$ cat src/rtl/showcase_ram_pipe.sv
// showcase_ram_pipe: write stream stored to RAM, address carried down a DELAY-stage valid pipeline,
// then read back on a valid/ready output. Optional RAM init FSM: SHOWCASE_RAM_PIPE_INIT_EN.
module showcase_ram_pipe #(
  parameter int unsigned DATA_W    = 8,
  parameter int unsigned ADDR_W    = 2,
  parameter int unsigned DELAY     = 2,
  parameter int unsigned CMP_CONST = 4
) (
  input  logic              clk,
  input  logic              rst_n,
  input  logic [ADDR_W-1:0] in_addr,
  input  logic [DATA_W-1:0] in_data,
  input  logic              in_vld,
  output logic              in_rdy,
  output logic [DATA_W-1:0] out_data,
  output logic              out_vld,
  input  logic              out_rdy,
  input  logic              sticky_in,
  output logic              sticky_out,
  output logic              cmp_lt,
  output logic              cmp_gt,
  output logic              cmp_eq,
  output logic [15:0]       acc_cnt
);

  localparam int unsigned       Depth  = 2 ** ADDR_W;
  localparam logic [DATA_W-1:0] CmpVal = DATA_W'(CMP_CONST);

  logic [DATA_W-1:0] mem [Depth];

  logic [DELAY-1:0]  stg_vld_q;
  logic [ADDR_W-1:0] stg_addr_q [DELAY];

  logic [DATA_W-1:0] out_data_q;
  logic              out_vld_q;
  logic              sticky_q;
  logic              cmp_lt_q, cmp_gt_q, cmp_eq_q;
  logic [15:0]       acc_cnt_q;

  logic advance;
  logic accept;
  logic run;

  assign advance = !out_vld_q || out_rdy;
  assign in_rdy  = run && advance && rst_n;
  assign accept  = in_vld && in_rdy;

`ifdef SHOWCASE_RAM_PIPE_INIT_EN
  localparam logic [0:0] StInit = 1'b0;
  localparam logic [0:0] StRun  = 1'b1;

  logic [0:0]        state_q;
  logic [ADDR_W-1:0] init_cnt_q;
  logic              init_we;

  assign run     = (state_q == StRun);
  assign init_we = rst_n && (state_q == StInit);

  always_ff @(posedge clk) begin
    if (!rst_n) begin
      state_q    <= StInit;
      init_cnt_q <= '0;
    end else if (state_q == StInit) begin
      init_cnt_q <= init_cnt_q + ADDR_W'(1);
      if (init_cnt_q == ADDR_W'(Depth - 1)) begin
        state_q <= StRun;
      end
    end
  end

  // Init writes and stream writes are mutually exclusive: in_rdy is low during INIT.
  always_ff @(posedge clk) begin
    if (init_we) begin
      mem[init_cnt_q] <= DATA_W'(init_cnt_q);
    end else if (accept) begin
      mem[in_addr] <= in_data;
    end
  end
`else
  assign run = 1'b1;

  always_ff @(posedge clk) begin
    if (accept) begin
      mem[in_addr] <= in_data;
    end
  end
`endif

  // Valid chain and read-back register; reading mem here returns pre-write content on collision.
  always_ff @(posedge clk) begin
    if (!rst_n) begin
      stg_vld_q  <= '0;
      out_vld_q  <= 1'b0;
      out_data_q <= '0;
    end else if (advance) begin
      for (int unsigned k = DELAY - 1; k >= 1; k--) begin
        stg_vld_q[k] <= stg_vld_q[k-1];
      end
      stg_vld_q[0] <= accept;
      out_vld_q    <= stg_vld_q[DELAY-1];
      if (stg_vld_q[DELAY-1]) begin
        out_data_q <= mem[stg_addr_q[DELAY-1]];
      end
    end
  end

  // Addresses are qualified by the valid chain, so they need no reset.
  always_ff @(posedge clk) begin
    if (advance) begin
      for (int unsigned k = DELAY - 1; k >= 1; k--) begin
        stg_addr_q[k] <= stg_addr_q[k-1];
      end
      stg_addr_q[0] <= in_addr;
    end
  end

  always_ff @(posedge clk) begin
    if (!rst_n) begin
      sticky_q  <= 1'b0;
      cmp_lt_q  <= 1'b0;
      cmp_gt_q  <= 1'b0;
      cmp_eq_q  <= 1'b0;
      acc_cnt_q <= '0;
    end else begin
      if (sticky_in) begin
        sticky_q <= 1'b1;
      end
      if (accept) begin
        cmp_lt_q <= (in_data < CmpVal);
        cmp_gt_q <= (in_data > CmpVal);
        cmp_eq_q <= (in_data == CmpVal);
        if (acc_cnt_q != 16'hFFFF) begin
          acc_cnt_q <= acc_cnt_q + 16'd1;
        end
      end
    end
  end

  assign out_data   = out_data_q;
  assign out_vld    = out_vld_q;
  assign sticky_out = sticky_q;
  assign cmp_lt     = cmp_lt_q;
  assign cmp_gt     = cmp_gt_q;
  assign cmp_eq     = cmp_eq_q;
  assign acc_cnt    = acc_cnt_q;

`ifndef SYNTHESIS
  out_hold_a: assert property (@(posedge clk) disable iff (!rst_n)
    (out_vld_q && !out_rdy) |=> (out_vld_q && $stable(out_data_q)));

  cnt_mono_a: assert property (@(posedge clk) disable iff (!rst_n)
    1'b1 |=> (acc_cnt_q >= $past(acc_cnt_q)));

  cmp_onehot_a: assert property (@(posedge clk) disable iff (!rst_n)
    (acc_cnt_q != 16'd0) |-> $onehot({cmp_lt_q, cmp_gt_q, cmp_eq_q}));
`endif

endmodule
$ cat config.mk
export PLATFORM = asap7
export DESIGN_NAME = showcase_ram_pipe
export DESIGN_NICKNAME = d
export VERILOG_FILES = /design/src/rtl/showcase_ram_pipe.sv
export SDC_FILE = /design/constraint.sdc
export NUM_CORES = 1
export LEC_CHECK = 0
export BUFFER_PORTS_ARGS = -buffer_cell BUFx3_ASAP7_75t_R
export CELL_PAD_IN_SITES_DETAIL_PLACEMENT = 1
export CELL_PAD_IN_SITES_GLOBAL_PLACEMENT = 1
export CORE_MARGIN = 1
export CORE_UTILIZATION = 40
export CORNER = WC
export DETAILED_ROUTE_END_ITERATION = 8
export PLACE_DENSITY = 0.82
export SKIP_CTS_REPAIR_TIMING = 1
export SLEW_MARGIN = 15
export SYNTH_ARGS = -nofsm -noshare
export SYNTH_HDL_FRONTEND = slang
export SYNTH_SLANG_ARGS = --single-unit
$ cat constraint.sdc
# times in ps, capacitances in fF
create_clock -name clk -period 585 [get_ports clk]
set_clock_uncertainty 15 [all_clocks]
set_input_delay 58.5 -clock clk [delete_from_list [all_inputs] [get_ports clk]]
set_output_delay 58.5 -clock clk [all_outputs]
set_load 5 [all_outputs]
==> metrics.txt, run 1 <==
status completed; P per Cell Area 5192 mW/mm2; hold slack 21.12 ps; peak supply drop 2.181 mV; post-synth top area cell DFFHQNx1; Post-Syn Instances approximately 360; chip width ~13 um; Slew Viols, Final 0; R2R setup slack 124 ps; Crit Path Max Fanout 7; Max-cap violations 0; vias in the first global route 2,934; Finished Cell Area ~53 um2; Worst Hold Class input port to register; clk root buf BUFx2; die area 158.3 um2; Die Y roughly 13 um; first-pass GRT wire length about 1300 um; DR iter-0 viols 41; worst slack, placed 133.8 ps; Mapped Area 44.80 um2; final hold vios 0; synth cell count leaders 67 x DFFHQNx1, 52 x INVx1, 40 x NOR2x1, 37 x AO21x1, 27 x NAND2x1; Worst R2R End acc_cnt[14]; # setup viols final 0; RSZ-0062 raised after global routing false; Row Count 38; core region area 108.0 um2; syn_nets 371; Avg WL per Cell around 1.7 um; sw frac 0.2581; Synth Flop Type DFFHQNx1; Vias/cell 6.108; DR vias 3,042; top post-synthesis cells by area DFFHQNx1 44%, NOR2x1 7.8%, AO21x1 7.2%; Final WS setup between 100 and 150 ps; Clock Power Share 0.307; clk buf depth 2; TritonCTS clock tree built; Seq/Total Area, Yosys 0.4361; io pins 45; GRT overflow 0; cell depth of the worst flop-to-flop path 5; layout cell share with drive strength beyond 1 0.3412; fin util 0.4888; worst path required time 646 ps; Clock Latency Late Sink 97 ps; Detail Placement HPWL 577.3 um; worst min-delay path endpoint stg_addr_q[0][2]; TritonCTS Buffers 9; Avg Inst Size Synth approximately 0.13 um2; CP endpoint kind register; Final period util 0.7884; Pint a little over 0.0002 W; nets 432; H-tree levels 3; Yosys top cell area share 0.4361; Starting Density 0.4147; Synth warnings 1; most frequent cell after synthesis DFFHQNx1; Gate power share 0.180; DRC Markers 0; Pre-antenna DRT Iters 4; DP Area between 40 and 50 um2; clock sink count 67; PortBufs between 40 and 50; Final ANT Viol Nets 0; sequential share of power 0.513; P_leak 660.1 nW; critical path launch point type register; Tmin final 461.2 ps; Max Clk Rate 2168 MHz; post-synthesis register bit count 67; Slew @ Worst Pin 217.6 ps; Netlist cell types 28; Tot GR Track Use 0.06378; critical hold path startpoint out_rdy; Syn-to-layout area delta 17.87%; FFs w/ async S/R, synth 0; Slew headroom 0.3199; total negative slack 0 ps; n_diodes 0; CP Class register to register; Hold Path Cell Cnt 4; launching point of the worst reg2reg path acc_cnt[6]; NetSw 0.00007075 W; WP data arrival roughly 520 ps; drt total wl 831 um; placer congestion estimate around 0.52; clock transition at the registers of the reported paths 53 ps; largest net degree at the start of global routing 34
==> area by class of cell <==
cell class              instances  area, um2
well taps                      76      2.216
inverters                      52      2.274
clock inverters                 1    0.07290
fillers                       734      55.23
multi-input cells             212      20.69
flip-flops and latches         67      19.55
clock buffers                  15      1.895
repair buffers                 75      6.109
==> power groups by stage <==
stage                     combinational, W  clock [W]  sequential [W]
after floorplan                  0.0000418          0        0.000142
after global placement           0.0000462          0        0.000145
after detailed placement         0.0000470          0        0.000145
after CTS                        0.0000472  0.0000847        0.000141
after global routing             0.0000523  0.0000887        0.000142
final                            0.0000494  0.0000842        0.000141
==> layout by cell type (no fill, tap or decap) <==
cell type and n:
BUFx10 3, DFFHQNx2 1, OAI22x1 1, AOI211x1 1
OR4x1 5, BUFx24 1, OR3x1 18, BUFx3 44
NAND2x1 27, OA21x2 7, DFFHQNx1 66, OA211x2 21
AND3x2 1, NOR3x1 2, BUFx2 41, BUFx4f 1
AND2x4 2, NOR2x1 40, AO21x1 37, INVx1 52
XNOR2x2 4, OR5x2 2, NAND2x2 1, OR5x1 2
AOI21x1 4, OAI21x1 8, OR2x2 7, XNOR2x1 1
AND3x1 14, INVx3 1, AND2x2 7
==> state kept, by name, indices dropped and copies added, names as in the netlist <==
signal      flops
acc_cnt        16
mem            32
out_vld         1
stg_addr_q      4
cmp_lt          1
stg_vld_q       2
sticky_out      1
cmp_gt          1
cmp_eq          1
out_data        8
==> critical path, cell delays in order, from the launching register on <==
cell      delay, ps
DFFHQNx1        125
OR4x1            76
OR3x1            64
OR5x2           103
XNOR2x1          25
AND2x4           31
==> metal layers <==
layer / routed length, um / GRT usage / share of wire / vias up
M4: 49 / 0.02367 / 0.059 / 30
M2: 346 / 0.1350 / 0.42 / 1632
M6: 0 / 0 / 0 / 0
M5: 27 / 0.02850 / 0.032 / 0
M7: 0 / 0 / 0 / -
M3: 408 / 0.1258 / 0.49 / 106
M1: - / - / - / 1274
==> logic make-up (layout without fill, tap and decap cells) <==
family,after synthesis,after routing,synth area share
flops,67,67,0.4361
compound gates,79,79,0.1813
xor+xnor,5,5,0.01822
simple gates,128,128,0.2623
buf+inv,77,143,0.1022
==> how the worst max path moves through the flow <==
| stage | start | end | slack, ps | depth (start not counted) |
|---|---|---|---|---|
| floorplan | acc_cnt[2] | acc_cnt[11] | 148 | 6 |
| global placement | acc_cnt[6] | acc_cnt[14] | 138 | 5 |
| detailed placement | rst_n | mem[2][3] | 134 | 6 |
| CTS | acc_cnt[6] | acc_cnt[14] | 125 | 5 |
| global route | acc_cnt[6] | acc_cnt[14] | 114 | 5 |
| finish | acc_cnt[6] | acc_cnt[14] | 124 | 5 |
==> stage by stage <==
stage,total power (W),std cells
6_report,0.0002742,498
5_1_grt,0.0002827,498
4_1_cts,0.0002726,470
3_5_place_dp,0.0001921,454
3_3_place_gp,0.0001911,454
2_1_floorplan,0.0001841,356
No activity file was read; power rests on OpenSTA's default activity.
==> run 2, diff against run 1 <==
--- a/config.mk
+++ b/config.mk
@@ -12,7 +12,7 @@
 export CORE_UTILIZATION = 40
 export CORNER = WC
 export DETAILED_ROUTE_END_ITERATION = 8
-export PLACE_DENSITY = 0.82
+export PLACE_DENSITY = 0.85
 export SKIP_CTS_REPAIR_TIMING = 1
 export SLEW_MARGIN = 15
 export SYNTH_ARGS = -nofsm -noshare
==> constraint.sdc (replaced) <==
# times in ps, capacitances in fF
create_clock -name clk -period 400 [get_ports clk]
set_clock_uncertainty 15 [all_clocks]
set_input_delay 40 -clock clk [delete_from_list [all_inputs] [get_ports clk]]
set_output_delay 40 -clock clk [all_outputs]
set_load 5 [all_outputs]
==> run 2 against run 1 <==
The flow now finishes with violations (negative setup slack); final area increased by 6.7%; largest power group unchanged; global-route usage grew 0.47 points; worst setup slack worse by 130 ps; power grew 52%; largest cell class unchanged.
==> metrics.txt, run 2 (synthesis results as in run 1) <==
status finished, violations left; failing checks negative setup slack; P per Cell Area 7387 mW/mm2 (+42%); largest net degree at the start of global routing 23 (-32%); Avg WL per Cell 1.702 um (+2.0%); worst path required time 463 ps (-183 ps); clock transition at the registers of the reported paths 53 ps (about the same); Slew @ Worst Pin 120.2 ps (-97.38 ps); Detail Placement HPWL 637.4 um (+10%); H-tree levels 3 (unchanged); DR iter-0 viols 50 (+22%); clk buf depth 2 (unchanged); placer congestion estimate 0.5114 (-2.6%); first-pass GRT wire length 1414 um (+7.5%); DRC Markers 0 (unchanged); most frequent cells in the layout 79 x BUFx2, 66 x DFFHQNx1, 52 x INVx1, 44 x BUFx3, 40 x NOR2x1; Worst Hold Class input port to register; Crit Path Max Fanout 4 (-3); io pins 45 (unchanged); Final ANT Viol Nets 0 (unchanged); Top reg by flops mem; Max-cap violations 0 (unchanged); Final period util 1.014 (+0.2254); chip width 12.58 um (unchanged); die area 158.3 um2 (unchanged); Die Y 12.58 um (unchanged); Syn-to-layout area delta 25.81%; drt total wl 921 um (+11%); core region area 108.0 um2 (unchanged); clk root buf BUFx2; Tmin final 405.5 ps (-55.68 ps); Global Route M2 Usage 0.1474 (+0.01239); Final WS setup -5.505 ps (-129.3 ps); # setup viols final 6 (+6); nets 475 (+10%); CP endpoint kind register; PortBufs 44 (unchanged); CP Class register to register; Clock Latency Late Sink 97 ps (about the same); critical path launch point type register; GRT overflow 0 (unchanged); GR Layer Usage M4 0.02392 (+0.0002465); most common cell after layout, fill and taps aside BUFx2; layout cell share with drive strength beyond 1 0.4043 (+0.06307); peak supply drop 2.269 mV (+4.0%); WP data arrival 468 ps (-54 ps); GR peak layer M2; Max Clk Rate 2466 MHz (+14%); Slew headroom 0.6242 (+0.3043); Vias/cell 6.094 (-0.23%); clock sink count 67 (unchanged); DR vias 3,297 (+8.4%); GR Layer Usage M3 0.1381 (+0.01228); n_diodes 0 (unchanged); P_leak 737.1 nW (+12%); Tot GR Track Use 0.06849 (+0.004703); max FFs per register 32 (unchanged); RSZ-0062 raised after global routing true; TritonCTS Buffers 9 (unchanged); Starting Density 0.4147 (unchanged); Pre-antenna DRT Iters 3 (-1); final hold vios 0 (unchanged); total negative slack -19.61 ps (-19.61 ps); overall power 0.0004164 W (+52%); TritonCTS clock tree built; vias in the first global route 3,046 (+3.8%); Slew Viols, Final 0 (unchanged); Row Count 38 (unchanged)
run 2: cell count changes in the layout (fill, tap and decap cells not counted), sizes merged:
cell and change:
INV -1, BUF +44
run 2: worst max-delay path: stages (launching register included):
cell and delay, ps:
DFFHQNx1 105, OR2x2 52, OR5x1 85, AO21x1 51, XNOR2x2 48, AND2x2 28
run 2: worst paths after layout:
check | start | endpoint | slack [ps] | depth (start not counted)
setup / recovery | acc_cnt[1] | acc_cnt[3] | -6 | 5
hold reg to reg | stg_addr_q[0][0] | stg_addr_q[0][2] | 59 | 1
setup reg to reg | acc_cnt[1] | acc_cnt[3] | -6 | 5
hold / removal | in_addr[0] | stg_addr_q[0][0] | 11 | 4
run 2: final cells by class:
class / instances / area (um2)
Clock buffer: 16 / 2.202
Timing Repair Buffer: 118 / 9.419
Inverter: 52 / 2.274
Fill cell: 752 / 51.67
Sequential cell: 67 / 19.55
Multi-Input combinational cell: 212 / 20.70
Tap cell: 76 / 2.216
run 2: report_power, final:
group          total (W)  switching, W  internal (W)
Combinational  0.0000790     0.0000344     0.0000440
Sequential      0.000203     0.0000156      0.000187
Clock           0.000134     0.0000554     0.0000790
Total           0.000416      0.000105      0.000310
run 2: per-stage QoR:
| step | utilization | setup WS (ps) | hold WS, ps | std cells | cell area (um2) |
|---|---|---|---|---|---|
| after floorplan | - | -26.90 | 19.23 | 356 | 44.82 |
| after global placement | 0.4729 | -7.371 | 55.16 | 483 | 51.09 |
| after detailed placement | 0.4729 | -14.71 | 54.98 | 483 | 51.09 |
| after CTS | 0.4933 | -23.96 | -57.22 | 499 | 53.29 |
| after global routing | 0.5217 | -17.39 | 0.5557 | 541 | 56.37 |
| final | 0.5217 | -5.505 | 11.11 | 541 | 56.37 |
run 2: per-layer routing:
layer	routed length, um	vias to the layer above	part of all wire
M1	-	1360	-
M2	379	1786	0.41
M3	465	119	0.50
M4	48	32	0.052
M5	27	0	0.029
M6	0	0	0
M7	0	-	0
==> run 3, diff against run 2 <==
--- a/config.mk
+++ b/config.mk
@@ -12,6 +12,7 @@
 export CORE_UTILIZATION = 40
 export CORNER = WC
 export DETAILED_ROUTE_END_ITERATION = 8
+export MAX_ROUTING_LAYER = M5
 export PLACE_DENSITY = 0.85
 export SKIP_CTS_REPAIR_TIMING = 1
 export SLEW_MARGIN = 15
==> run 3 against run 2 <==
The flow still finishes with violations (negative setup slack); global-route usage is 2.1 points higher; count of clock-buffer cells in the layout is 1 lower; core utilization up 0.42 points; combinational power fell by 1%; cell count is the same; via count down 0.97%; first-iteration DRC count is 10% lower; register-to-register slack worse by 5 ps; final area rose by 0.80%; wire length rose by 0.65%.
==> metrics.txt, run 3 (synthesis results as in run 1) <==
clk buf depth 2 (unchanged); fill cell count 758 (+0.80%); WL M4 47 um (-2.1%); Syn-to-layout area delta 26.82%; clk root buf BUFx2; clock sink count 67 (unchanged); worst path required time 459 ps (-3 ps); Final WS setup -10.21 ps (-4.709 ps); Worst R2R End acc_cnt[9]; most frequent cells in the layout 79 x BUFx2, 66 x DFFHQNx1, 52 x INVx1, 44 x BUFx3, 39 x NOR2x1; NetSw 0.0001083 W (+2.6%); Tmin final 410.2 ps (+4.709 ps); Avg WL per Cell 1.713 um (+0.65%); layout cell share with drive strength beyond 1 0.4065 (+0.002151); overall power 0.0004371 W (+5.0%); failing checks negative setup slack; Top reg by flops mem; first-pass GRT wire length 1423 um (+0.64%); TritonCTS clock tree built; most common cell after layout, fill and taps aside BUFx2; Final ANT Viol Nets 0 (unchanged); n_diodes 0 (unchanged); Gate power share 0.178 (-0.012); total negative slack -43.02 ps (-23.41 ps); Starting Density 0.4147 (unchanged); DRC Markers 0 (unchanged); PortBufs 44 (unchanged); R2R setup slack -10 ps (-5 ps); Vias/cell 6.035 (-0.97%); DR vias 3,265 (-0.97%); sw frac 0.2477 (-0.005662); chip width 12.58 um (unchanged); core region area 108.0 um2 (unchanged); CP endpoint kind register; max FFs per register 32 (unchanged); Max-cap violations 0 (unchanged); DP Area 51.09 um2 (unchanged); M3 wire length 467 um (+0.43%); io pins 45 (unchanged); Slew headroom 0.6255 (+0.001285); drt total wl 927 um (+0.65%); Crit Path Max Fanout 4 (unchanged); placer congestion estimate 0.5497 (+7.5%); Detail Placement HPWL 632 um (-0.85%); cell depth of the worst flop-to-flop path 5 (unchanged); Tot GR Track Use 0.08978 (+0.02129); Slew Viols, Final 0 (unchanged); Max Clk Rate 2438 MHz (-1.1%); Pre-antenna DRT Iters 4 (+1); RSZ-0062 raised after global routing true; critical path launch point type register; launching point of the worst reg2reg path acc_cnt[4]; critical hold path startpoint in_addr[0]; Pint 0.0003281 W (+5.8%); Multi-input gate area 20.76 um2 (+0.28%); sequential share of power 0.464 (-0.023); vias in the first global route 3,050 (+0.13%); fin util 0.5259 (+0.004184); CP Class register to register; clock transition at the registers of the reported paths 56 ps (+3 ps); Slew @ Worst Pin 119.8 ps (-0.4115 ps); largest net degree at the start of global routing 23 (unchanged); Clock Power Share 0.357 (+0.034); Worst Hold Class input port to register; P_leak 747.8 nW (+1.5%); Sequential cell area 19.55 um2 (unchanged); DRT M2 WL 384 um (+1.3%); final hold vios 0 (unchanged); Worst Setup EP acc_cnt[9]; Finished Cell Area 56.82 um2 (+0.80%); WP data arrival 469 ps (about the same); die area 158.3 um2 (unchanged); DR iter-0 viols 45 (-10%); GRT overflow 0 (unchanged); Die Y 12.58 um (unchanged); status finished, violations left; P per Cell Area 7693 mW/mm2 (+4.1%); Clock Latency Late Sink 98 ps (about the same); H-tree levels 3 (unchanged); peak supply drop 3.192 mV (+41%); TritonCTS Buffers 9 (unchanged); Final period util 1.026 (+0.01177); Row Count 38 (unchanged); crit path from acc_cnt[4]; nets 475 (unchanged); # setup viols final 7 (+1)
==> run 3: metal layers <==
layer  up-vias  GRT usage  part of all wire
M1        1359          -                 -
M2        1751     0.1520              0.41
M3         116     0.1369              0.50
M4          39    0.01603             0.051
M5           0    0.03232             0.029
M6           0          -                 0
M7           -          -                 0
==> run 3: worst min-delay path by stage <==
stage / cells after the start / end / slack (ps)
3_3_place_gp: 2 / cmp_lt / 55
5_1_grt: 4 / stg_addr_q[0][0] / 0.8
3_5_place_dp: 2 / cmp_lt / 55
2_1_floorplan: 1 / cmp_lt / 19
4_1_cts: 2 / cmp_lt / -60
6_report: 4 / stg_addr_q[0][0] / 8
==> run 3: area by class of cell <==
class,instances,share of cell area
flip-flops and latches,67,0.3441
well taps,76,0.03900
clock inverters,1,0.001796
clock buffers,15,0.04388
repair buffers,118,0.1658
multi-input cells,212,0.3654
inverters,52,0.04003
==> run 3: power by group through the flow <==
stage          clock network, W  registers, W  logic [W]
6_report               0.000156      0.000203  0.0000779
3_5_place_dp                  0      0.000210  0.0000730
5_1_grt                0.000162      0.000205  0.0000823
4_1_cts                0.000157      0.000203  0.0000735
3_3_place_gp                  0      0.000209  0.0000718
2_1_floorplan                 0      0.000208  0.0000611
==> run 3: worst max-delay path, cell delays in order, from the launching register on <==
cell	delay, ps
DFFHQNx1	95
OR4x1	76
OR2x2	46
OR5x1	79
OR3x1	53
AOI21x1	21
==> run 3: through the flow <==
stage	setup WS (ps)	std cells	hold WS, ps
CTS	-18.77	499	-59.99
global route	-20.07	541	0.7832
global placement	-7.399	483	55.19
finish	-10.21	541	7.620
detailed placement	-12.45	483	55.45
floorplan	-26.90	356	19.23
